===== config.mk =====
export PLATFORM = ihp-sg13g2
export DESIGN_NAME = riscv_mem_stage
export DESIGN_NICKNAME = d
export VERILOG_FILES = /design/src/rtl/riscv_mem_stage.sv
export SDC_FILE = /design/constraint.sdc
export NUM_CORES = 1
export LEC_CHECK = 0
export BUFFER_PORTS_ARGS = -buffer_cell sg13g2_buf_2
export CAP_MARGIN = 20
export CORE_MARGIN = 20
export CORE_UTILIZATION = 50
export DETAILED_ROUTE_END_ITERATION = 6
export PLACE_DENSITY_LB_ADDON = 0.12
export SLEW_MARGIN = 20
export SYNTH_ARGS = -nofsm -noshare
export SYNTH_HDL_FRONTEND = slang
export SYNTH_SLANG_ARGS = --single-unit

===== constraint.sdc =====
create_clock -name clk -period 2.2 [get_ports clk]
set_input_delay 0.11 -clock clk [delete_from_list [all_inputs] [get_ports clk]]
set_output_delay 0.11 -clock clk [all_outputs]
set_load 0.01 [all_outputs]

===== src/rtl/riscv_mem_stage.sv =====
`default_nettype none
// ============================================================================
// Module   : riscv_mem_stage
// Brief    : RV64I MEM stage. Issues load/store requests to data memory,
//            aligns and extends load data, and reports misalignment and bus
//            timeouts. Optional macro MEM_STORE_ACK_EN makes stores wait for
//            a memory response before completing.
// Revision : 1.0 - initial release
// ============================================================================
module riscv_mem_stage #(
  parameter int TIMEOUT_CYCLES = 256
) (
  input  logic        clk,
  input  logic        rst_n,
  input  logic [63:0] ex5_pc,
  input  logic [31:0] ex5_inst,
  input  logic [63:0] ex5_alu_result,
  input  logic [63:0] ex5_rs2_data,
  input  logic [4:0]  ex5_rd_addr,
  input  logic [2:0]  ex5_funct3,
  input  logic        ex5_valid,
  output logic        mem_stall,
  output logic        dmem_req_valid,
  input  logic        dmem_req_ready,
  output logic        dmem_req_we,
  output logic [63:0] dmem_req_addr,
  output logic [7:0]  dmem_req_be,
  output logic [63:0] dmem_req_wdata,
  input  logic        dmem_rsp_valid,
  input  logic [63:0] dmem_rsp_rdata,
  output logic [63:0] mem_pc,
  output logic [31:0] mem_inst,
  output logic [4:0]  mem_rd_addr,
  output logic [63:0] mem_wb_data,
  output logic        mem_wb_en,
  output logic        mem_exc,
  output logic [1:0]  mem_exc_cause,
  output logic        mem_valid
);

  localparam int            c_cnt_w    = $clog2(TIMEOUT_CYCLES + 1);
  localparam logic [c_cnt_w-1:0] c_tmo_last = c_cnt_w'(TIMEOUT_CYCLES - 1);

  typedef enum logic [1:0] {
    S_IDLE = 2'd0,
    S_REQ  = 2'd1,
    S_WAIT = 2'd2
  } state_t;

  state_t             r_state;
  logic [c_cnt_w-1:0] r_cnt;
  logic [2:0]         r_funct3;
  logic [2:0]         r_off;

  logic [6:0]  w_opcode;
  logic        w_is_ld;
  logic        w_is_st;
  logic        w_writes_rd;
  logic        w_misal;
  logic [7:0]  w_size_mask;
  logic        w_accept;
  logic        w_start;
  logic        w_tmo;
  logic [63:0] w_ld_shift;
  logic [63:0] w_ld_data;

  assign mem_stall = (r_state != S_IDLE);
  assign w_opcode  = ex5_inst[6:0];
  assign w_is_ld   = (w_opcode == 7'b0000011);
  assign w_is_st   = (w_opcode == 7'b0100011);
  assign w_accept  = (r_state == S_IDLE) && ex5_valid;
  assign w_start   = w_accept && (w_is_ld || w_is_st) && !w_misal;
  assign w_tmo     = (r_state == S_WAIT) && !dmem_rsp_valid && (r_cnt == c_tmo_last);

  always_comb begin
    w_writes_rd = 1'b0;
    case (w_opcode)
      7'b0110011, 7'b0010011, 7'b0111011, 7'b0011011,
      7'b0110111, 7'b0010111, 7'b1101111, 7'b1100111: w_writes_rd = 1'b1;
      default:                                        w_writes_rd = 1'b0;
    endcase
  end

  always_comb begin
    w_size_mask = 8'h01;
    w_misal     = 1'b0;
    case (ex5_funct3[1:0])
      2'd0: begin w_size_mask = 8'h01; w_misal = 1'b0;                     end
      2'd1: begin w_size_mask = 8'h03; w_misal = ex5_alu_result[0];        end
      2'd2: begin w_size_mask = 8'h0F; w_misal = |ex5_alu_result[1:0];     end
      default: begin w_size_mask = 8'hFF; w_misal = |ex5_alu_result[2:0];  end
    endcase
  end

  // Response doubleword is lane-shifted down, then extended by access size.
  assign w_ld_shift = dmem_rsp_rdata >> {r_off, 3'b000};
  always_comb begin
    w_ld_data = w_ld_shift;
    case (r_funct3)
      3'b000:  w_ld_data = {{56{w_ld_shift[7]}},  w_ld_shift[7:0]};
      3'b001:  w_ld_data = {{48{w_ld_shift[15]}}, w_ld_shift[15:0]};
      3'b010:  w_ld_data = {{32{w_ld_shift[31]}}, w_ld_shift[31:0]};
      3'b100:  w_ld_data = {56'd0, w_ld_shift[7:0]};
      3'b101:  w_ld_data = {48'd0, w_ld_shift[15:0]};
      3'b110:  w_ld_data = {32'd0, w_ld_shift[31:0]};
      default: w_ld_data = w_ld_shift;
    endcase
  end

  // Control FSM with reset; completion flags are single-cycle pulses.
  always_ff @(posedge clk) begin
    if (!rst_n) begin
      r_state        <= S_IDLE;
      r_cnt          <= '0;
      dmem_req_valid <= 1'b0;
      mem_valid      <= 1'b0;
      mem_wb_en      <= 1'b0;
      mem_exc        <= 1'b0;
    end else begin
      mem_valid <= 1'b0;
      mem_wb_en <= 1'b0;
      mem_exc   <= 1'b0;
      case (r_state)
        S_IDLE: begin
          if (ex5_valid) begin
            if (!(w_is_ld || w_is_st)) begin
              mem_valid <= 1'b1;
              mem_wb_en <= w_writes_rd && (ex5_rd_addr != 5'd0);
            end else if (w_misal) begin
              mem_valid <= 1'b1;
              mem_exc   <= 1'b1;
            end else begin
              r_state        <= S_REQ;
              dmem_req_valid <= 1'b1;
            end
          end
        end
        S_REQ: begin
          if (dmem_req_ready) begin
            dmem_req_valid <= 1'b0;
            r_cnt          <= '0;
`ifdef MEM_STORE_ACK_EN
            r_state <= S_WAIT;
`else
            if (dmem_req_we) begin
              r_state   <= S_IDLE;
              mem_valid <= 1'b1;
            end else begin
              r_state <= S_WAIT;
            end
`endif
          end
        end
        S_WAIT: begin
          r_cnt <= r_cnt + 1'b1;
          if (dmem_rsp_valid) begin
            r_state   <= S_IDLE;
            mem_valid <= 1'b1;
            mem_wb_en <= !dmem_req_we && (mem_rd_addr != 5'd0);
          end else if (w_tmo) begin
            r_state   <= S_IDLE;
            mem_valid <= 1'b1;
            mem_exc   <= 1'b1;
          end
        end
        default: r_state <= S_IDLE;
      endcase
    end
  end

  // Datapath registers: meaningful only alongside mem_valid / dmem_req_valid.
  always_ff @(posedge clk) begin
    if (w_accept) begin
      mem_pc        <= ex5_pc;
      mem_inst      <= ex5_inst;
      mem_rd_addr   <= ex5_rd_addr;
      mem_wb_data   <= ex5_alu_result;
      mem_exc_cause <= {1'b0, w_is_st};
    end
    if (w_start) begin
      r_funct3       <= ex5_funct3;
      r_off          <= ex5_alu_result[2:0];
      dmem_req_we    <= w_is_st;
      dmem_req_addr  <= {ex5_alu_result[63:3], 3'b000};
      dmem_req_be    <= w_size_mask << ex5_alu_result[2:0];
      dmem_req_wdata <= ex5_rs2_data << {ex5_alu_result[2:0], 3'b000};
    end
    if ((r_state == S_WAIT) && dmem_rsp_valid && !dmem_req_we)
      mem_wb_data <= w_ld_data;
    if (w_tmo)
      mem_exc_cause <= {1'b1, dmem_req_we};
  end

endmodule
`default_nettype wire


==> qor.txt, run 1 <==
Status = finished, final reports clean
Arr. time, crit path = 2.19 ns
Hold Crit Class = input pin to flop
Yosys top cell by area = dfrbpq_1
Crit path to = mem_wb_data[57]
Final cell count without fillers = 2,713
Max incr delay on CP = 0.56 ns
Initial antenna violation count = 0
First-pass GRT wire length = 132.8 mm
Crit path cell chain = buf_2 -> buf_2 -> nand2b_1 -> a21oi_1 -> a21o_1 -> a221oi_1 -> buf_4 -> a21oi_1
Slowest-stage cell, CP = a221oi_1
Ys Warns = 1
Clock root cell = buf_8
Area Overhead vs Synth = 41.77%
Tap Cells = 0
Synth top area cells = dfrbpq_1 (52%), mux2_1 (17%), o21ai_1 (4.2%)
Share of the synthesized area in the top cell type = 0.5192
Seq/Total Area, Yosys = 0.5192
Mapped Cells = 1,541
Io pins = 610
Period minus WS final = 1.985 ns
Max Cap Viol = 0
Postcts setup bufs = 0
Share of cells above drive strength 1 = 0.2518
DRC Markers = 0
Via count = 15,970
Maximum VDD drop = 21.90 mV
Clk sinks = 322
Final Power = 16,170 uW
WL final = 94.44 mm
Fmax = 0.5038 GHz
Largest net degree at the start of global routing = 9
R2R Setup Slk = 0.21 ns
Hold buffers post-CTS = 173
Setup crit end kind = flop
Slew Viols, Final = 0
Setup Viol. Count Final = 0
Die ar. = 0.08210 mm^2
Crit path from = r_off[0]
GR Overflow Total = 0
Clk Latency, worst-skew pair = 0.33 ns
Design area = 0.04308 mm^2
PortBufs = 606
Initial Util = 0.5101
Cts bufs inserted = 50
Vias/cell = 5.887
Post-CTS Resized = 0
Leakage = 1.393 uW
GPL Wtd Cong = 0.6165
Post-Syn Area = 0.03039 mm^2
Die Span Y = 286.5 um
Worst-Margin Slew = 0.6940 ns
Hold Vio Cnt, Final = 0
Flops & latches, synth = 322
RSZ-0062 raised after global routing = false
Most used flip-flop cell after synthesis = dfrbpq_1
Fin nets = 3,008
FP Rows = 64
Routed Antenna Nets = 0
Startpoint Class = flop
All-Layer GR Usage = 0.1443
Pwr Density = 375.3 mW/mm^2
Die Span X = 286.5 um
Max-fanout violation count = 0
Core ar. = 0.05957 mm^2
Reg2Reg Depth = 8
CTS H-tree depth = 3
CP required = 2.40 ns
Worst Skew = 0.01707 ns
Post-place instance area = 0.03780 mm^2
TNS Setup = 0 ns
Clock Pin Slew Worst Setup and Hold Paths = 0.03 ns
CP Max Fanout = 8
First-pass DRT Iterations = 4
Routed WL per cell = 34.81 um
Clock Path Buffers = 3
CP Class = flop to flop
Max transition margin = 0.7232
Vias in the first global route = 16,340
Yosys cell types = 38
Placed cells = 2,481
CTS tree = built
R2r endpoint = mem_wb_data[57]
Initial DRC Count = 1,013
Syn Area/Cell = 19.72 um^2
Post-DP HPWL = 72.71 mm
Antenna Cells = 0
Tcrit/Tclk final = 0.9023
Worst r2r src = r_off[0]
[worst min path at each step]
stage / from / to / depth (start not counted)
global route: ex5_funct3[0] / r_funct3[0] / 3
floorplan: ex5_inst[5] / mem_inst[5] / 2
CTS: ex5_inst[6] / mem_inst[6] / 2
finish: ex5_funct3[0] / r_funct3[0] / 3
detailed placement: dmem_req_wdata[33] / dmem_req_wdata[33] / 2
global placement: dmem_req_wdata[29] / dmem_req_wdata[29] / 2
[worst max-delay path: cells and delay by family (launching register included)]
family / cells / cell delay (ns)
AOI/OAI and AO/OA: 4 / 0.86
buffers and inverters: 3 / 0.64
DFF: 1 / 0.24
and+or+nand+nor: 1 / 0.11
[flip-flops by register name, summed over array words and instances, names as in the netlist, 5 cells and up]
| name | cells |
|---|---|
| r_cnt | 9 |
| mem_inst | 32 |
| dmem_req_addr | 61 |
| mem_rd_addr | 5 |
| mem_pc | 64 |
| mem_wb_data | 64 |
| dmem_req_wdata | 64 |
| dmem_req_be | 8 |
[through the flow]
stage               hold WS, ns  setup slack (ns)  utilization
finish                  0.03485            0.2149       0.7232
global route            0.01410           0.03635       0.7232
CTS                    0.001783            0.2489       0.7229
detailed placement       0.2758            0.2588       0.6346
global placement         0.2730            0.3234       0.6346
floorplan                0.2193            0.8366            -
[placed cells by master, fill, tap and decap left out, drive strengths merged]
cell / instances
nor2: 53
a21oi: 80
nand4: 5
or2: 18
a221oi: 30
tiehi: 322
nor4: 10
and2: 15
o21ai: 140
a22oi: 83
xnor2: 1
nand2b: 56
nand3: 27
nor2b: 9
dfrbpq: 322
inv: 50
xor2: 1
nand3b: 5
buf: 833
or4: 1
a21o: 24
mux4: 24
nor3: 44
dlygate4sd3: 174
and3: 3
nand2: 97
mux2: 281
tielo: 3
or3: 2
[per-layer routing]
metal | up-vias | GRT usage | wire length (um)
Metal1 | 7811 | - | -
Metal2 | 7627 | 0.3499 | 47990
Metal3 | 527 | 0.2323 | 42510
Metal4 | 6 | 0.007588 | 3924
Metal5 | - | 0 | 23
[cells in the mapped netlist, types with 2 or more instances]
cell type	n
and3_1	3
nand3_1	27
or2_1	18
nand2_1	97
a221oi_1	30
buf_1	59
dfrbpq_1	322
and2_1	15
nor2_1	52
a21o_1	24
or3_1	2
o21ai_1	140
nand3b_1	5
a22oi_1	83
nor4_1	9
mux2_1	280
nand4_1	5
buf_4	22
nor2b_1	9
nand2b_1	55
inv_2	2
buf_16	3
buf_2	65
mux4_1	24
a21oi_1	80
buf_8	9
nor3_1	43
inv_1	48
[cell type report]
type / instances / area (um^2)
clock buffer: 58 / 2435
fill: 2563 / 16490
inverter: 50 / 275.8
multi-input combinational: 1009 / 12640
sequential: 322 / 15770
tie: 325 / 2359
timing repair buffer: 949 / 9598
[report_power, final]
part / switching (uW) / total, uW / internal, uW
clock: 1850 / 5360 / 3520
sequential: 197 / 8590 / 8390
combinational: 1110 / 2210 / 1100
[logic make-up (layout without fill, tap and decap cells)]
logic type	Yosys count	count (layout)	share of synthesized area
AND/OR/NAND/NOR	345	345	0.09722
multiplexers	305	305	0.1980
flip-flops	322	322	0.5192
other	2	325	0.0004777
AO/OA/AOI/OAI	357	357	0.1197
XOR/XNOR	2	2	0.0009554
buffers and inverters	208	1057	0.06455
(Power assumes the default switching activity.)
==> inputs of run 2 (changes only) <==
==> constraint.sdc (replaced) <==
create_clock -name clk -period 2.2 [get_ports clk]
set_input_delay 0.44 -clock clk [delete_from_list [all_inputs] [get_ports clk]]
set_output_delay 0.44 -clock clk [all_outputs]
set_load 0.01 [all_outputs]
==> qor.txt, run 2 (same netlist as run 1, synthesis figures left out) <==
Initial Util = 0.5101
Max transition margin = 0.7272
Setup Viol. Count Final = 0
Setup crit end kind = flop
Postcts setup bufs = 0
Max incr delay on CP = 0.52 ns
Buf/Inv on CP = 2
Final cell count without fillers = 2,547
Die ar. = 0.08210 mm^2
Biggest regs = dmem_req_wdata: 64 flops, mem_pc: 64 flops, mem_wb_data: 64 flops
Hold buffers post-CTS = 0
Startpoint Class = flop
Status = finished, final reports clean
Tcrit/Tclk final = 0.9099
Worst Skew = 0.01162 ns
Pwr Density = 393.7 mW/mm^2
Slew Viols, Final = 0
PortBufs = 606
Cts bufs inserted = 50
Post-DP HPWL = 73.44 mm
CP Max Fanout = 8
Hold Crit Class = flop to flop
Largest net degree at the start of global routing = 9
Worst-Margin Slew = 0.6839 ns
TNS Setup = 0 ns
Routed Metal3 length = 40.36 mm
Area Overhead vs Synth = 32.69%
First-pass DRT Iterations = 5
Commonest cells after routing, fill and taps aside = buf_2 (617), dfrbpq_1 (322), tiehi (322), mux2_1 (280), buf_1 (162)
Initial DRC Count = 938
Maximum VDD drop = 30.68 mV
CTS tree = built
Vias/cell = 5.808
Vias in the first global route = 15,390
FP Rows = 64
RSZ-0062 raised after global routing = false
Leading cell type in the layout, fill and taps excluded = buf_2
Metal2 wire length = 43.69 mm
Clk sinks = 322
Routed length on Metal4 = 2.777 mm
Clock Pin Slew Worst Setup and Hold Paths = 0.03 ns
Slowest-stage cell, CP = a221oi_1
Crit path cell chain = buf_1 -> mux2_1 -> mux4_1 -> a221oi_1 -> buf_2 -> a21oi_1
GR Overflow Total = 0
Hold Vio Cnt, Final = 0
Post-CTS Resized = 0
Number of fill cells in the layout = 2,865
Initial antenna violation count = 0
CTS H-tree depth = 3
Die Span X = 286.5 um
Via count = 14,790
Clock root cell = buf_8
Max Cap Viol = 0
Core ar. = 0.05957 mm^2
DRC Markers = 0
Period minus WS final = 2.002 ns
Placed cells = 2,489
Design area = 0.04032 mm^2
Share of cells above drive strength 1 = 0.2693
Routed Antenna Nets = 0
Fin nets = 2,842
Family with the most delay on the worst path = compound AO/OA/AOI/OAI gates
Leakage = 1.481 uW
Clk Latency, worst-skew pair = 0.32 ns
Antenna Cells = 0
All-Layer GR Usage = 0.1329
WL final = 86.83 mm
Tap Cells = 0
Fmax = 0.4996 GHz
Max-fanout violation count = 0
R2R Setup Slk = 0.20 ns
Post-place instance area = 0.03789 mm^2
First-pass GRT wire length = 122.6 mm
Clock Path Buffers = 3
Routed WL per cell = 34.09 um
CP Class = flop to flop
GPL Wtd Cong = 0.6079
Io pins = 610
Die Span Y = 286.5 um
CP required = 2.38 ns
Arr. time, crit path = 2.19 ns
[run 2: cell count changes in the layout (fill, tap and decap cells not counted), sizes merged]
| cell | before | now |
|---|---|---|
| buf | 833 | 841 |
| dlygate4sd3 | 174 | 0 |
[run 2: routing by layer]
metal | part of all wire | up-vias | GRT usage
Metal3 | 0.46 | 378 | 0.2218
Metal2 | 0.50 | 6943 | 0.3159
Metal4 | 0.032 | 2 | 0.003162
Metal5 | 0.000058 | - | 0
Metal1 | - | 7469 | -
[run 2: metrics by stage]
step,worst slack [ns],util,hold WS [ns],total power (uW)
final,0.1983,0.6769,0.2851,15880
after global routing,0.1001,0.6769,0.2619,16280
after detailed placement,0.1377,0.6360,0.2745,10580
after global placement,0.1906,0.6359,0.2724,10550
after CTS,0.2605,0.6769,0.2659,15870
after floorplan,0.6847,-,0.2872,9671
[run 2: path summary, 6_finish.rpt]
kind	start	end	cells after the start
worst max register to register	r_off[0]	mem_wb_data[58]	6
worst max-delay path	r_off[0]	mem_wb_data[58]	6
worst min register to register	dmem_req_addr[29]	dmem_req_addr[29]	2
worst min-delay path	dmem_req_addr[29]	dmem_req_addr[29]	2
[run 2: layout make-up]
class / count / area (um^2) / area share
multi-input combinational: 1009 / 12640 / 0.3134
tie: 325 / 2359 / 0.05850
inverter: 50 / 275.8 / 0.006840
clock buffer: 58 / 2435 / 0.06039
sequential: 322 / 15770 / 0.3912
timing repair buffer: 783 / 6840 / 0.1696
[run 2: power breakdown]
group          internal, uW  switching [uW]
clock                  3520            1800
sequential             8400             191
combinational           940            1040
[run 2: tightest hold or removal path, delay by kind of cell, from the launching register on]
kind             cells  cell delay (ns)
AND/OR/NAND/NOR      1             0.04
AO/OA/AOI/OAI        1             0.04
flip-flops           1             0.18
==> inputs of run 3 (changes only) <==
- CORE_MARGIN: 20 -> not set
==> qor.txt, run 3 (same netlist as run 1, synthesis figures left out) <==
Pwr Density = 393.0 mW/mm^2
Area Overhead vs Synth = 32.99%
Clk sinks = 322
Vias/cell = 5.809
Hold buffers post-CTS = 0
Routed Antenna Nets = 0
Initial Util = 0.5101
Slew Viols, Final = 0
R2R Setup Slk = 0.37 ns
Final cell count without fillers = 2,559
Clk Latency, worst-skew pair = 0.33 ns
GR Overflow Total = 0
Design area = 0.04041 mm^2
First-pass DRT Iterations = 5
Tap Cells = 0
Worst-Margin Slew = 0.4550 ns
Antenna Cells = 0
Min-delay src = dmem_req_addr[27]
CP dominant cell by count = buf_1
Fmax = 0.5461 GHz
Period minus WS final = 1.831 ns
Hold Crit Endpoint = dmem_req_addr[27]
Clock Path Buffers = 3
Maximum VDD drop = 8.859 mV
Post-CTS Resized = 0
All-Layer GR Usage = 0.1349
GPL Wtd Cong = 0.6172
Max transition margin = 0.8185
Hold Crit Class = flop to flop
Max Cap Viol = 0
Core ar. = 0.05957 mm^2
Initial antenna violation count = 0
Leakage = 1.475 uW
Cts bufs inserted = 50
Largest net degree at the start of global routing = 9
Arr. time, crit path = 2.04 ns
WL final = 84.95 mm
R2r endpoint = mem_wb_data[28]
RSZ-0062 raised after global routing = false
Vias in the first global route = 15,460
CTS H-tree depth = 3
Max-fanout violation count = 0
PortBufs = 606
Io pins = 610
Share of cells above drive strength 1 = 0.2689
Setup Viol. Count Final = 0
CP required = 2.41 ns
Hold Path Cell Cnt = 2
Number of fill cells in the layout = 2,885
FP Rows = 64
CP Max Fanout = 7
TNS Setup = 0 ns
Setup crit end kind = flop
Tcrit/Tclk final = 0.8324
Reg2Reg Depth = 9
Biggest regs = dmem_req_wdata: 64 flops, mem_pc: 64 flops, mem_wb_data: 64 flops
Post-DP HPWL = 71.49 mm
Worst Hold Slack = 0.2864 ns
First-pass GRT wire length = 121.8 mm
CP Class = flop to flop
Fin nets = 2,854
Commonest cells after routing, fill and taps aside = buf_2 (619), dfrbpq_1 (322), tiehi (322), mux2_1 (280), buf_1 (172)
Hold Vio Cnt, Final = 0
DRC Markers = 0
Initial DRC Count = 878
Die Span X = 281.5 um
Worst Skew = 0.01512 ns
Die ar. = 0.07926 mm^2
Pre-CTS WS = 0.2567 ns
Routed WL per cell = 33.19 um
Via count = 14,860
Post-place instance area = 0.03798 mm^2
CTS tree = built
Max incr delay on CP = 0.25 ns
Crit path cell chain = buf_1 -> buf_1 -> buf_1 -> buf_1 -> mux2_1 -> mux2_1 -> a22oi_1 -> o21ai_1 -> a21o_1
Slowest-stage cell, CP = buf_1
Postcts setup bufs = 0
Leading cell type in the layout, fill and taps excluded = buf_2
Clock Pin Slew Worst Setup and Hold Paths = 0.03 ns
Status = finished, final reports clean
Startpoint Class = flop
Placed cells = 2,501
Setup ws final = 0.3687 ns
Worst r2r src = r_off[0]
Clock root cell = buf_8
Die Span Y = 281.5 um
-- run 3: cell types whose count changed in the layout (fill, tap and decap cells not counted), sizes merged --
cell  delta
buf     +12
-- run 3: worst max path at each step --
stage	cells after the start	startpoint	slack, ns	to
after floorplan	8	dmem_rsp_rdata[63]	0.68	mem_wb_data[26]
after global routing	9	r_off[0]	0.27	mem_wb_data[28]
after CTS	9	r_off[0]	0.40	mem_wb_data[28]
final	9	r_off[0]	0.37	mem_wb_data[28]
after global placement	7	ex5_inst[2]	0.29	dmem_req_addr[11]
after detailed placement	7	ex5_inst[2]	0.26	dmem_req_addr[57]
-- run 3: report_power, final --
group	internal [uW]	switching, uW	total (uW)
Sequential	8400	187	8580
Clock	3520	1810	5330
Combinational	943	1030	1970
-- run 3: worst max-delay path, delay by kind of cell, from the launching register on --
kind / cells / cell delay, ns
buf+inv: 4 / 0.82
compound gates: 3 / 0.34
flops: 1 / 0.21
mux: 2 / 0.34
-- run 3: stage by stage --
step             util  total power, uW
6_report       0.6784            15880
5_1_grt        0.6784            16290
3_3_place_gp   0.6375            10550
4_1_cts        0.6784            15880
2_1_floorplan       -             9671
3_5_place_dp   0.6375            10580
-- run 3: cell type report --
cell class | count | area, um^2 | area share
timing repair buffer | 795 | 6931 | 0.1715
clock buffer | 58 | 2435 | 0.06025
sequential | 322 | 15770 | 0.3903
multi-input combinational | 1009 | 12640 | 0.3127
inverter | 50 | 275.8 | 0.006824
tie | 325 | 2359 | 0.05837
-- run 3: per-layer routing --
metal | vias to the layer above | GRT usage | wire length (um)
Metal5 | - | 0 | 0
Metal4 | 2 | 0.003128 | 2896
Metal3 | 426 | 0.2274 | 39780
Metal2 | 6950 | 0.3180 | 42270
Metal1 | 7486 | - | -
